`config.mk`:
```
export PLATFORM = ihp-sg13g2
export DESIGN_NAME = edulent_out_arbiter
export DESIGN_NICKNAME = d
export VERILOG_FILES = /design/src/rtl/edulent_out_arbiter.sv
export SDC_FILE = /design/constraint.sdc
export NUM_CORES = 1
export LEC_CHECK = 0
export ABC_CLOCK_PERIOD_IN_PS = 1190
export BUFFER_PORTS_ARGS = -buffer_cell sg13g2_buf_2
export CORE_MARGIN = 25
export CORE_UTILIZATION = 47
export DETAILED_ROUTE_END_ITERATION = 7
export HOLD_SLACK_MARGIN = 0.08
export PLACE_DENSITY = 0.77
export SLEW_MARGIN = 20
export SYNTH_ARGS = -nofsm -noshare
export SYNTH_HDL_FRONTEND = slang
export SYNTH_SLANG_ARGS = --single-unit
```
`constraint.sdc`:
```
create_clock -name i_clk -period 1.19 [get_ports i_clk]
set_input_delay 0.119 -clock i_clk [delete_from_list [all_inputs] [get_ports i_clk]]
set_output_delay 0.119 -clock i_clk [all_outputs]
set_load 0.05 [all_outputs]
```
`src/rtl/edulent_out_arbiter.sv`:
```
// edulent_out_arbiter
// Round-robin arbiter sharing the 8-bit o_out port between NUM_REQ internal
// requesters. A granted byte is registered onto o_out and held for at least
// HOLD_CYCLES cycles. It is released once the downstream sink is ready.
//
// Ports
//   i_clk, i_rst   clock, synchronous active-high reset
//   i_req_valid    per-requester "byte pending"
//   i_req_data     requester k byte at [k*DATA_W +: DATA_W]
//   o_req_ready    one-hot accept strobe (IDLE only, combinational)
//   o_out          registered output byte
//   o_out_valid    o_out holds a granted, not yet consumed byte
//   i_out_ready    downstream sink can consume o_out
//   o_grant_id     requester index whose byte is on o_out
//   o_busy         FSM is in SHOW
//
// state | meaning
// ------+------------------------------------------------------------
// IDLE  | no byte on the port; grant the next requester in RR order
// SHOW  | byte presented; wait for hold time, then for i_out_ready
module edulent_out_arbiter #(
   parameter int NUM_REQ     = 4,
   parameter int DATA_W      = 8,
   parameter int HOLD_CYCLES = 2,
   localparam int ID_W       = $clog2(NUM_REQ),
   localparam int HC_W       = (HOLD_CYCLES > 1) ? $clog2(HOLD_CYCLES) : 1
) (
   input  logic                      i_clk,
   input  logic                      i_rst,
   input  logic [NUM_REQ-1:0]        i_req_valid,
   input  logic [NUM_REQ*DATA_W-1:0] i_req_data,
   output logic [NUM_REQ-1:0]        o_req_ready,
   output logic [DATA_W-1:0]         o_out,
   output logic                      o_out_valid,
   input  logic                      i_out_ready,
   output logic [ID_W-1:0]           o_grant_id,
   output logic                      o_busy
);

   typedef enum logic {
      ST_IDLE = 1'b0,
      ST_SHOW = 1'b1
   } state_t;

   localparam logic [HC_W-1:0] HC_MAX = HC_W'(HOLD_CYCLES - 1);
   localparam logic [ID_W-1:0] PTR_RST = ID_W'(NUM_REQ - 1);

   state_t           state;
   logic [ID_W-1:0]  ptr;
   logic [HC_W-1:0]  hold_cnt;

   logic             win_found;
   logic [ID_W-1:0]  win_id;
   logic [ID_W-1:0]  idx_l;
   int               idx;

   // Search starts just after the last winner, so the last winner has lowest
   // priority next time round.
   always_comb begin
      win_found = 1'b0;
      win_id    = '0;
      idx       = 0;
      idx_l     = '0;
      for (int i = 1; i <= NUM_REQ; i++) begin
         idx   = (int'(ptr) + i) % NUM_REQ;
         idx_l = ID_W'(idx);
         if (!win_found && i_req_valid[idx_l]) begin
            win_found = 1'b1;
            win_id    = idx_l;
         end
      end
   end

   // Depends only on state, ptr, valids and reset; never on i_out_ready.
   always_comb begin
      o_req_ready = '0;
      if (!i_rst && (state == ST_IDLE) && win_found)
         o_req_ready[win_id] = 1'b1;
   end

   always_ff @(posedge i_clk) begin
      if (i_rst) begin
         state       <= ST_IDLE;
         ptr         <= PTR_RST;
         hold_cnt    <= '0;
         o_out       <= '0;
         o_out_valid <= 1'b0;
         o_grant_id  <= '0;
         o_busy      <= 1'b0;
      end else begin
         case (state)
            ST_IDLE: begin
               if (win_found) begin
                  o_out       <= i_req_data[int'(win_id)*DATA_W +: DATA_W];
                  o_grant_id  <= win_id;
                  ptr         <= win_id;
                  hold_cnt    <= '0;
                  o_out_valid <= 1'b1;
                  o_busy      <= 1'b1;
                  state       <= ST_SHOW;
               end
            end
            ST_SHOW: begin
               if (hold_cnt != HC_MAX)
                  hold_cnt <= hold_cnt + 1'b1;
               // Ready before the hold time is met is deliberately ignored.
               if ((hold_cnt == HC_MAX) && i_out_ready) begin
                  o_out_valid <= 1'b0;
                  o_busy      <= 1'b0;
                  state       <= ST_IDLE;
               end
            end
            default: state <= ST_IDLE;
         endcase
      end
   end

endmodule
```
=== After elaboration in Yosys (flattened, before gate mapping) ===
Cells that the tools add are included.

* Bits in registers: 15
* Bits of input ports: 39

* $add $sub $neg: 5
* $lt $le $gt $ge: 6
* Eq/ne operators: 2
* Shift-type cells: 1
* Muxes and demuxes: 28
* Bitwise gates (word level): 1
* Reduce and logical (&&, ||, !) cells: 13

{| class="wikitable"
|+ Operators with widths
! cell !! number
|-
| variable part select 32 x 6 -> 8 bit || 1
|-
| < comparator 2 x 3 -> 1 bit, second input constant || 5
|-
| two-way mux 1 bit || 15
|-
| binary-select mux 1 bit (select 2 bit) || 4
|-
| two-way mux 2 bit || 4
|-
| logical AND 1 bit || 7
|-
| case mux 1 bit (2 select lines) || 3
|-
| adder 2 x 1 -> 2 bit, second input constant || 2
|-
| adder 2 bit, second input constant || 2
|-
| logical NOT 1 bit || 4
|-
| two-way mux 4 bit || 1
|-
| AND reduction 2 bit || 2
|-
| demux 1 bit (select 2 bit) || 1
|-
| >= comparator 2 x 1 -> 1 bit, second input constant || 1
|-
| != test 2 x 1 -> 1 bit, second input constant || 1
|-
| != test 2 bit, second input constant || 1
|-
| adder 1 bit, second input constant || 1
|-
| inverter 1 bit || 1
|}

=== Logic depth before layout (Yosys ltp) ===
Gate-level depths: netlist (run 1).

* Depth after elaboration: 18
* Depth in mapped cells: 9
* Mapped depth without buffers: 5

=== Worst setup path before layout (run 1) ===
Ideal clock, no wire load.

* Path type: reg2out
* From: register ptr[1]
* To: output port o_req_ready[0]
* Data arrival time: 1.254 ns
* Data required time: 1.071 ns
* Path slack: -0.183 ns
* Stages on the path, launching flop included: 8
* Path buffers: 3
* Path through: dfrbpq_1 mux2_1 buf_1 a221oi_1 buf_4 buf_16 inv_1 nor2_1

* Word-level cells in the longest chain between the ends: 18
* Elaborated cells on any way between the ends: 33

{| class="wikitable"
|+ RTL lines
! item !! RTL line !! source
|-
| start, declared || 49 || <nowiki>logic [ID_W-1:0] ptr;</nowiki>
|-
| start signal, assigned || 96 || <nowiki>ptr <= win_id;</nowiki>
|-
| adder 2 x 1 -> 2 bit || 65 || <nowiki>idx = (int'(ptr) + i) % NUM_REQ;</nowiki>
|-
| binary-select mux 1 bit (select 2 bit) || 67 || <nowiki>if (!win_found && i_req_valid[idx_l]) begin</nowiki>
|-
| two-way mux 1 bit (implied by the code) || 67 ||
|-
| two-way mux 1 bit || 67 ||
|-
| logical NOT 1 bit || 67 ||
|-
| logical AND 1 bit || 67 ||
|-
| two-way mux 1 bit || 67 ||
|-
| logical NOT 1 bit || 67 ||
|-
| [... 2 more ...] || -- ||
|-
| logical NOT 1 bit || 67 ||
|-
| logical AND 1 bit || 67 ||
|-
| two-way mux 2 bit || 67 ||
|-
| < comparator 2 x 3 -> 1 bit (implied by the code) / >= comparator 2 x 1 -> 1 bit (equally long branches) || 78 || <nowiki>o_req_ready[win_id] = 1'b1;</nowiki>
|-
| logical AND 1 bit (implied by the code) || 78 ||
|-
| two-way mux 1 bit (implied by the code) || 78 ||
|-
| demux 1 bit (select 2 bit) || 78 ||
|-
| two-way mux 4 bit * || 77 || <nowiki>if (!i_rst && (state == ST_IDLE) && win_found)</nowiki>
|-
| end, declared || 32 || <nowiki>output logic [NUM_REQ-1:0] o_req_ready,</nowiki>
|}

Mark *: on every way between the ends. The rest lies on a longest branch, timed or not. The select of a mux whose other input is x is not followed.

=== Final worst setup path (run 1) ===
* From: register ptr[1]
* To: output port o_req_ready[2]

Same word-level chain as after synthesis.

==> out/qor.csv, run 1 <==
stage,metric,value,unit
timing,Final Setup Violations,12,
die,Tapcells,0,
pwr,Switching Share,28.1,%
flow_run,MaxCap Viol Count,0,
timing,unrepaired setup endpoints after global routing,true,
critical_path,"CP delay by family, top",simple AND/OR/NAND/NOR gates,
drt,DR iter-0 viols,94,
die,core box area,4800,um^2
pwr,total power after layout,1.66,mW
clock_tree,clock tree sinks,15,
critical_path,Worst path max stage delay,0.23,ns
timing,Period minus WS final,1.29,ns
layout,Area growth syn-to-layout,45.0,%
drt,drt total wl,6410,um
layout,"most common cell after layout, fill and taps aside",buf_2,
layout,Inserted Diodes,0,
die,row count,18,
pwr,Switch Pwr,0.468,mW
critical_path,"Slowest-stage cell, CP",or4_1,
pwr,part of the power in registers,46.7,%
logic_synthesis,distinct cell type count after synthesis,27,
logic_synthesis,YS warnings,1,
critical_path,CP Launch Type,register,
worst_hold_path,worst min path class,primary input to register,
clock_tree,root buf cell,buf_4,
global_routing,grt ovf,0,
drt,Avg WL per Cell,23.5,um
drt,post-route ant nets,0,
worst_hold_path,cell depth of the worst hold path,2,
layout,flip-flop and latch area,737,um^2
critical_path,R2R cell count,8,
status,run status,"complete, but fails checks",
global_routing,first-pass GRT wire length,9590,um
critical_path,Worst EP required,1.07,ns
global_routing,vias in the first global route,1587,
drt,post-DR vias/cell,5.66,
clock_tree,cts bufs inserted,5,
timing,fmax,774,MHz
drt,DRC viols,0,
pwr,Int Pwr,1.20,mW
critical_path,crit end category,output pin,
clock_tree,# hold bufs at CTS,0,
die,Initial Util,49.8,%
die,io pins,55,
layout,NumNets Final,313,
pwr,Power Dens Cells,480,nW/um^2
drt,routed vias,1544,
layout,footprint of the multi-input gates,1350,um^2
critical_path,CP Buf/Inv Count,3,
logic_synthesis,"Seq/Total Area, Yosys",30.8,%
global_routing,total track usage,5.95,%
logic_synthesis,"Cell Area, Synth",2390,um^2
pwr,Peak VDD IR,0.00524,V
timing,worst slew pin tran,0.379,ns
clock_tree,TritonCTS clock tree,done,
logic_synthesis,syn avg cell area,13.8,um^2
timing,PnR worst setup slack,-0.103,ns
timing,final hold vios,0,
drt,First-pass DRT Iterations,4,
pwr,combinational share of power,37.0,%
layout,number of fill cells,240,
die,Die Y,121,um
timing,max-fanout violation count,0,
placed_design,placed wire-length estimate,4920,um
logic_synthesis,synthesized instance count,173,
timing,crit share post-route,109,%
global_routing,initial antenna violation count,0,
critical_path,worst path cell trace,buf_2 > buf_8 > a21o_1 > and3_1 > or4_1 > nor2_2 > buf_8,
clock_tree,maximum clock path buffer count,2,
timing,"Slew Viols, Final",0,
logic_synthesis,post-synthesis register bit count,15,
global_routing,largest net degree at the start of global routing,9,
layout,share of cells above drive strength 1,33.7,%
critical_path,Crit Path Class,register to output pin,
critical_path,crit path DAT,1.17,ns
timing,Relative slew margins,84.9,%
clock_tree,clock-pin slew on the worst setup and hold paths,0.03,ns
pwr,leak pwr,108,nW
die,die width,121,um
critical_path,Most common cell on crit path,buf_8,
placed_design,routability congestion estimate,0.545,
clock_tree,# H-tree levels,2,
timing,Total Neg Setup Slack,-0.789,ns
timing,Clock Skews,0.00404,ns
pwr,Clk pwr share,16.4,%
layout,most frequent cells in the layout,"buf_2, inv_1, buf_1",
placed_design,IO Port Bufs,54,
critical_path,"Max FO, Critical Path",5,
die,die area,14700,um^2
critical_path,Critical Path Stages,7,
clock_tree,"Clk Latency, worst-skew pair",0.18,ns
status,violated checks,negative setup slack,
[stage by stage]
| stage | worst slack [ns] | std cells | util [%] | cell area, um^2 | hold slack, ns |
|---|---|---|---|---|---|
| 4_1_cts | -0.0743 | 270 | 69.2 | 3320 | 0.109 |
| 6_report | -0.103 | 273 | 72.2 | 3470 | 0.118 |
| 5_1_grt | -0.186 | 273 | 72.2 | 3470 | 0.115 |
| 3_5_place_dp | -0.0313 | 257 | 63.8 | 3060 | 0.302 |
| 3_3_place_gp | -0.0160 | 257 | 63.8 | 3060 | 0.302 |
| 2_1_floorplan | -0.0686 | 187 | - | 2510 | 0.172 |
[layout make-up]
| cell class | instances | area share (%) |
|---|---|---|
| Clock buffer | 5 | 2.09 |
| Clock inverter | 1 | 0.157 |
| Sequential cell | 15 | 21.3 |
| Inverter | 30 | 5.18 |
| Timing Repair Buffer | 93 | 29.1 |
| Tie cell | 15 | 3.14 |
| Multi-Input combinational cell | 114 | 39.1 |
[metal layers]
metal | global-route usage [%] | wire (um) | up-vias
Metal1 | - | - | 810
Metal2 | 15.0 | 3480 | 697
Metal3 | 9.43 | 2760 | 37
Metal4 | 0 | 179 | 0
Metal5 | 0 | 0 | -
[worst register-to-register path, stage by stage, from the launching register on]
cell and delay [ns]:
dfrbpq_2 0.19, nand2b_1 0.10, a21o_1 0.13, a221oi_1 0.14, buf_2 0.13, buf_8 0.09, buf_16 0.07, mux2_1 0.15
a221oi_1 0.13
[timing repair]
item | in CTS | in global routing
setup buffers | 9 | 4
setup endpoints to repair | 11 | 12
resized for setup | 21 | 20
endpoints found under the hold margin | 0 | 0
pin swaps | 8 | 17
[kinds of logic after synthesis]
kind of cell	share of synthesized area [%]
flops	30.8
mux	7.59
compound gates	25.2
simple gates	21.9
buf+inv	14.3
other cells	0.304
[flip-flops by register name, indices dropped and copies added, names as in the netlist]
register / cells
ptr: 2
o_out: 8
state: 1
o_grant_id: 2
hold_cnt: 1
o_busy: 1
[worst paths after layout]
check                 from             end  slack (ns)
setup / recovery    ptr[1]  o_req_ready[2]       -0.10
setup reg to reg    ptr[1]        o_out[7]       -0.08
hold / removal       i_rst           state        0.12
hold reg to reg   hold_cnt        hold_cnt        0.31
[cells in the mapped netlist]
cell       n  area [um^2]
a21o_1     2         25.4
a21oi_1   16          145
a221oi_1  21          305
and2_2     1         10.9
and3_1    13          165
buf_1      8         58.1
buf_16     1         45.4
buf_2      1         9.07
buf_4      1         14.5
buf_8      2         47.2
dfrbpq_1  15          735
inv_1     28          152
inv_2      2         14.5
mux2_1    10          181
nand2_1    5         36.3
nand2b_1   2         18.1
nand3b_1   1         12.7
nor2_1    11         79.8
nor2b_1    8         72.6
nor2b_2    1         12.7
nor3_1     2         18.1
nor4_2     1         21.8
o21ai_1   14          127
or2_1      1         9.07
or3_1      4         50.8
or4_1      1         14.5
tiehi      1         7.26
[power by group through the flow]
stage	Combinational [mW]	Sequential (mW)	Clock, mW
after global placement	0.498	0.782	0
after global routing	0.661	0.784	0.308
after floorplan	0.274	0.859	0
final	0.615	0.777	0.272
after CTS	0.558	0.777	0.277
after detailed placement	0.500	0.784	0
Power figures use the tool's default switching activity.
==> inputs of run 2 (changes only) <==
Settings changed: BUFFER_PORTS_ARGS -buffer_cell sg13g2_buf_2 to -buffer_cell sg13g2_buf_4.
==> out/qor.csv, run 2 (synthesis results as in run 1) <==
stage,metric,value,unit,change
clock_tree,# hold bufs at CTS,0,,unchanged
global_routing,grt ovf,0,,unchanged
clock_tree,maximum clock path buffer count,2,,unchanged
clock_tree,TritonCTS clock tree,done,,
die,Tapcells,0,,unchanged
clock_tree,clock-pin slew on the worst setup and hold paths,0.04,ns,about the same
critical_path,"Slowest-stage cell, CP",a221oi_1,,
layout,fin cells,263,,-3.7%
drt,DR iter-0 viols,122,,+30%
timing,unrepaired setup endpoints after global routing,true,,
global_routing,largest net degree at the start of global routing,9,,unchanged
clock_tree,cts bufs inserted,5,,unchanged
global_routing,Metal2 Usage GRT,16.0,%,+1.0 points
worst_hold_path,worst min path class,primary input to register,,
critical_path,Worst path max stage delay,0.20,ns,-0.03 ns
global_routing,Metal4 usage,0.163,%,+0.16 points
critical_path,crit path DAT,1.32,ns,+0.15 ns
critical_path,Crit Path Class,register to register,,
drt,post-DR vias/cell,5.69,,+0.64%
timing,max-fanout violation count,0,,unchanged
worst_hold_path,cell depth of the worst hold path,2,,unchanged
layout,share of cells above drive strength 1,29.7,%,-4.0 points
timing,Period minus WS final,1.29,ns,-0.00657 ns
critical_path,crit end category,register,,
global_routing,total track usage,6.21,%,+0.26 points
drt,post-route ant nets,0,,unchanged
timing,worst slew pin tran,0.362,ns,-0.0176 ns
critical_path,"Max FO, Critical Path",8,,+3
die,core box area,4800,um^2,unchanged
die,Die Y,121,um,unchanged
status,violated checks,negative setup slack,,
pwr,Peak VDD IR,0.00613,V,+17%
layout,"most common cell after layout, fill and taps aside",buf_4,,
global_routing,initial antenna violation count,0,,unchanged
clock_tree,# H-tree levels,2,,unchanged
global_routing,Metal3 GRT Util,9.46,%,+0.025 points
drt,routed vias,1497,,-3.0%
die,Initial Util,49.8,%,unchanged
global_routing,vias in the first global route,1569,,-1.1%
placed_design,IO Port Bufs,54,,unchanged
layout,biggest regs,"o_out x8, o_grant_id x2, ptr x2",,
layout,NumNets Final,303,,-3.2%
global_routing,gr busiest metal,Metal2,,
critical_path,CP Buf/Inv Count,2,,-1
clock_tree,root buf cell,buf_4,,
critical_path,Worst EP required,1.23,ns,+0.16 ns
layout,Largest register FFs,8,,unchanged
pwr,leak pwr,109,nW,+0.56%
critical_path,"CP delay by family, top",compound AO/OA/AOI/OAI gates,,
timing,Min Hold Slack,0.0946,ns,-0.0231 ns
clock_tree,clock tree sinks,15,,unchanged
critical_path,CP Launch Type,register,,
layout,most frequent cells in the layout,"buf_4, inv_1, buf_1",,
status,run status,"complete, but fails checks",,
global_routing,first-pass GRT wire length,9840,um,+2.6%
critical_path,worst path cell trace,nand2b_1 > a21o_1 > a221oi_1 > buf_2 > buf_8 > mux2_1 > a221oi_1,,
drt,Avg WL per Cell,24.5,um,+4.4%
timing,final hold vios,0,,unchanged
worst_hold_path,hold path startpoint,i_rst,,
placed_design,placed wire-length estimate,5340,um,+8.4%
clock_tree,"Clk Latency, worst-skew pair",0.18,ns,about the same
worst_hold_path,hold path endpoint,state,,
die,io pins,55,,unchanged
drt,drt total wl,6450,um,+0.58%
flow_run,MaxCap Viol Count,0,,unchanged
timing,Clock Skews,0.00186,ns,-0.00218 ns
critical_path,reg2reg end,o_out[2],,
placed_design,DP Cell Count,253,,-1.6%
die,die area,14700,um^2,unchanged
drt,First-pass DRT Iterations,4,,unchanged
timing,Final Setup Violations,10,,-2
die,row count,18,,unchanged
layout,final core occ,72.7,%,+0.53 points
layout,"Most flops, register",o_out,,
placed_design,routability congestion estimate,0.542,,-0.64%
timing,"Slew Viols, Final",0,,unchanged
pwr,Power Dens Cells,468,nW/um^2,-2.4%
timing,Relative slew margins,85.6,%,+0.70 points
die,die width,121,um,unchanged
critical_path,R2R cell count,7,,-1
critical_path,worst reg2reg startpoint,ptr[1],,
timing,PnR worst setup slack,-0.0962,ns,+0.00657 ns
critical_path,Most common cell on crit path,a221oi_1,,
layout,Inserted Diodes,0,,unchanged
timing,fmax,777,MHz,+0.51%
critical_path,r2r setup slk,-0.1,ns,-0.02 ns
timing,crit share post-route,108,%,-0.55 points
layout,Area growth syn-to-layout,46.1,%,
drt,DRC viols,0,,unchanged
-- run 2: how the worst max path moves through the flow --
stage | end | startpoint | depth (start not counted)
5_1_grt | o_out[2] | ptr[1] | 7
4_1_cts | o_out[2] | ptr[1] | 7
3_5_place_dp | o_out[5] | ptr[1] | 6
2_1_floorplan | o_out[7] | ptr[1] | 8
3_3_place_gp | o_out[2] | ptr[1] | 6
6_report | o_out[2] | ptr[1] | 7
-- run 2: per-stage QoR --
stage	TNS [ns]	setup slack (ns)	power (mW)	area [um^2]
after floorplan	-0.282	-0.0686	1.13	2510
after global routing	-1.56	-0.167	1.72	3490
after CTS	-0.587	-0.0826	1.64	3490
after global placement	-0.105	-0.0289	1.31	3300
after detailed placement	-0.524	-0.111	1.33	3300
final	-0.681	-0.0962	1.64	3490
-- run 2: layer usage --
layer	share of wire, %	wire length (um)
Metal2	53	3430
Metal3	43	2790
Metal4	3.2	207
Metal5	0.39	25
-- run 2: cell type report --
cell class                      instances  area, um^2
Clock inverter                          1        5.44
Inverter                               30         169
Clock buffer                            5        72.6
Multi-Input combinational cell        114        1320
Sequential cell                        15         737
Fill cell                             233        1310
Tie cell                               15         109
Timing Repair Buffer                   83        1080
-- run 2: repair_timing --
| action | in CTS | in global routing |
|---|---|---|
| cloned | 0 | 0 |
| setup endpoints to repair | 12 | 12 |
| gates resized for setup | 14 | 1 |
| setup buffers | 4 | 0 |
| hold endpoints to repair | 0 | 0 |
| pin swaps | 8 | 1 |
-- run 2: worst reg2reg max path: cells and delay by family (launching register included) --
kind            cells  stage delay (ns)
flops               1             0.19
buf+inv             2             0.23
simple gates        1             0.10
mux                 1             0.16
compound gates      3             0.47
-- run 2: where the power goes --
group	switching, mW	internal, mW	total [mW]
combinational	0.309	0.276	0.585
sequential	0.0273	0.754	0.781
clock	0.113	0.156	0.269
total	0.449	1.19	1.64
==> inputs of run 3 (changes only) <==
Settings changed: ABC_CLOCK_PERIOD_IN_PS 1190 to 1400, CORE_UTILIZATION 47 to 51, PLACE_DENSITY 0.77 to 0.8.
Clock period 1.19 ns to 1.4 ns, I/O delays scaled along.
==> out/qor.csv, run 3 (synthesis results as in run 1) <==
stage,metric,value,unit,change
placed_design,Placed Area,3200,um^2,-3.1%
drt,drt total wl,6020,um,-6.7%
die,Initial Util,54.9,%,+5.2 points
pwr,Clk pwr share,13.1,%,-3.3 points
layout,share of cells above drive strength 1,28.3,%,-1.4 points
flow_run,MaxCap Viol Count,0,,unchanged
critical_path,R2R cell count,6,,-1
layout,NumNets Final,291,,-4.0%
critical_path,"Slowest-stage cell, CP",o21ai_1,,
timing,Min Hold Slack,0.122,ns,+0.0272 ns
drt,DR iter-0 viols,76,,-38%
critical_path,worst path cell trace,nand3b_1 > and3_1 > o21ai_1 > nor2_1 > buf_8,,
critical_path,CP Buf/Inv Count,1,,-1
critical_path,crit path DAT,1.20,ns,-0.12 ns
timing,Period minus WS final,1.34,ns,
clock_tree,# hold bufs at CTS,0,,unchanged
timing,Relative slew margins,83.9,%,-1.7 points
layout,Area growth syn-to-layout,38.9,%,
worst_hold_path,worst min path class,primary input to register,,
global_routing,vias in the first global route,1428,,-9.0%
status,run status,finished clean,,
clock_tree,TritonCTS clock tree,done,,
pwr,Int Pwr,0.921,mW,-22%
layout,most frequent cells in the layout,"buf_4, inv_1, a221oi_1",,
die,die width,118,um,-2.4%
critical_path,Critical Path Stages,5,,-2
clock_tree,cts bufs inserted,5,,unchanged
drt,routed vias,1425,,-4.8%
clock_tree,# H-tree levels,2,,unchanged
drt,post-route ant nets,0,,unchanged
placed_design,placed wire-length estimate,4940,um,-7.5%
critical_path,CP Launch Type,register,,
placed_design,IO Port Bufs,54,,unchanged
die,die area,14000,um^2,-4.7%
drt,post-DR vias/cell,5.68,,-0.26%
critical_path,Crit Path Class,register to output pin,,
timing,max-fanout violation count,0,,unchanged
worst_hold_path,hold path startpoint,i_rst,,
die,core box area,4350,um^2,-9.4%
clock_tree,root buf cell,buf_2,,
layout,Largest register FFs,8,,unchanged
layout,fin cells,251,,-4.6%
critical_path,worst reg2reg startpoint,ptr[1],,
timing,"Slew Viols, Final",0,,unchanged
critical_path,"CP delay by family, top",simple AND/OR/NAND/NOR gates,,
placed_design,Place WS,0.0705,ns,+0.182 ns
placed_design,routability congestion estimate,0.533,,-1.6%
layout,"most common cell after layout, fill and taps aside",buf_4,,
global_routing,first-pass GRT wire length,9140,um,-7.1%
pwr,Switch Pwr,0.370,mW,-18%
placed_design,DP Cell Count,241,,-4.7%
timing,crit share post-route,95.6,%,
layout,Inserted Diodes,0,,unchanged
critical_path,Critical Path Source,ptr[0],,
drt,DRC viols,0,,unchanged
timing,fmax,747,MHz,
global_routing,initial antenna violation count,0,,unchanged
global_routing,total track usage,5.79,%,-0.42 points
clock_tree,clock tree sinks,15,,unchanged
layout,flip-flop and latch area,737,um^2,unchanged
die,Die Y,118,um,-2.4%
global_routing,largest net degree at the start of global routing,9,,unchanged
critical_path,r2r setup slk,0.07,ns,+0.17 ns
timing,Final Setup Violations,0,,-10
timing,worst slew pin tran,0.404,ns,+0.0423 ns
critical_path,Worst EP required,1.26,ns,+0.03 ns
layout,biggest regs,"o_out x8, o_grant_id x2, ptr x2",,
pwr,part of the power in registers,51.3,%,+3.5 points
pwr,leak pwr,91.9,nW,-16%
layout,final instance area,3320,um^2,-4.9%
layout,final core occ,76.3,%,+3.6 points
pwr,Power Dens Cells,389,nW/um^2,-17%
clock_tree,clock-pin slew on the worst setup and hold paths,0.05,ns,about the same
pwr,combinational share of power,35.6,%,-0.2 points
die,row count,17,,-1
timing,final hold vios,0,,unchanged
layout,number of fill cells,192,,-18%
pwr,Peak VDD IR,0.00356,V,-42%
drt,Avg WL per Cell,24.0,um,-2.2%
worst_hold_path,cell depth of the worst hold path,2,,unchanged
layout,footprint of the multi-input gates,1320,um^2,-0.41%
global_routing,grt ovf,0,,unchanged
clock_tree,"Clk Latency, worst-skew pair",0.18,ns,about the same
critical_path,Worst path max stage delay,0.32,ns,+0.12 ns
timing,PnR worst setup slack,0.0621,ns,+0.158 ns
pwr,Switching Share,28.7,%,+1.2 points
critical_path,"Max FO, Critical Path",6,,-2
pwr,total power after layout,1.29,mW,-21%
critical_path,crit end category,output pin,,
layout,"Most flops, register",o_out,,
timing,Clock Skews,0.00755,ns,+0.00569 ns
timing,Total Neg Setup Slack,0,ns,+0.681 ns
drt,First-pass DRT Iterations,4,,unchanged
die,io pins,55,,unchanged
die,Tapcells,0,,unchanged
clock_tree,maximum clock path buffer count,2,,unchanged
-- run 3: cell types whose count changed in the layout (fill, tap and decap cells not counted), sizes merged --
cell,delta
buf,-12
-- run 3: what timing repair did --
action	4_1_cts	5_1_grt
gates resized for setup	1	6
setup buffers	2	2
endpoints found under the setup margin	2	8
pin swaps	0	2
-- run 3: per-layer routing --
layer   wire (um)  global-route usage [%]
Metal3       2690                    9.55
Metal2       3220                    14.1
Metal5          0                       0
Metal4        107                       0
-- run 3: path summary, 6_finish.rpt --
path	endpoint
max	o_req_ready[1]
min	o_busy
max reg2reg	o_out[7]
min reg2reg	o_grant_id[1]
-- run 3: layout make-up --
class	instances	share of cell area (%)
Clock buffer	5	1.37
Clock inverter	1	0.164
Inverter	30	5.03
Multi-Input combinational cell	114	39.6
Sequential cell	15	22.2
Tie cell	15	3.28
Timing Repair Buffer	71	28.3
-- run 3: power groups by stage --
stage	Combinational, mW	Clock [mW]	Sequential (mW)
final	0.460	0.169	0.662
after global routing	0.494	0.195	0.665
after CTS	0.444	0.172	0.663
after detailed placement	0.438	0	0.670
after global placement	0.430	0	0.668
after floorplan	0.227	0	0.729
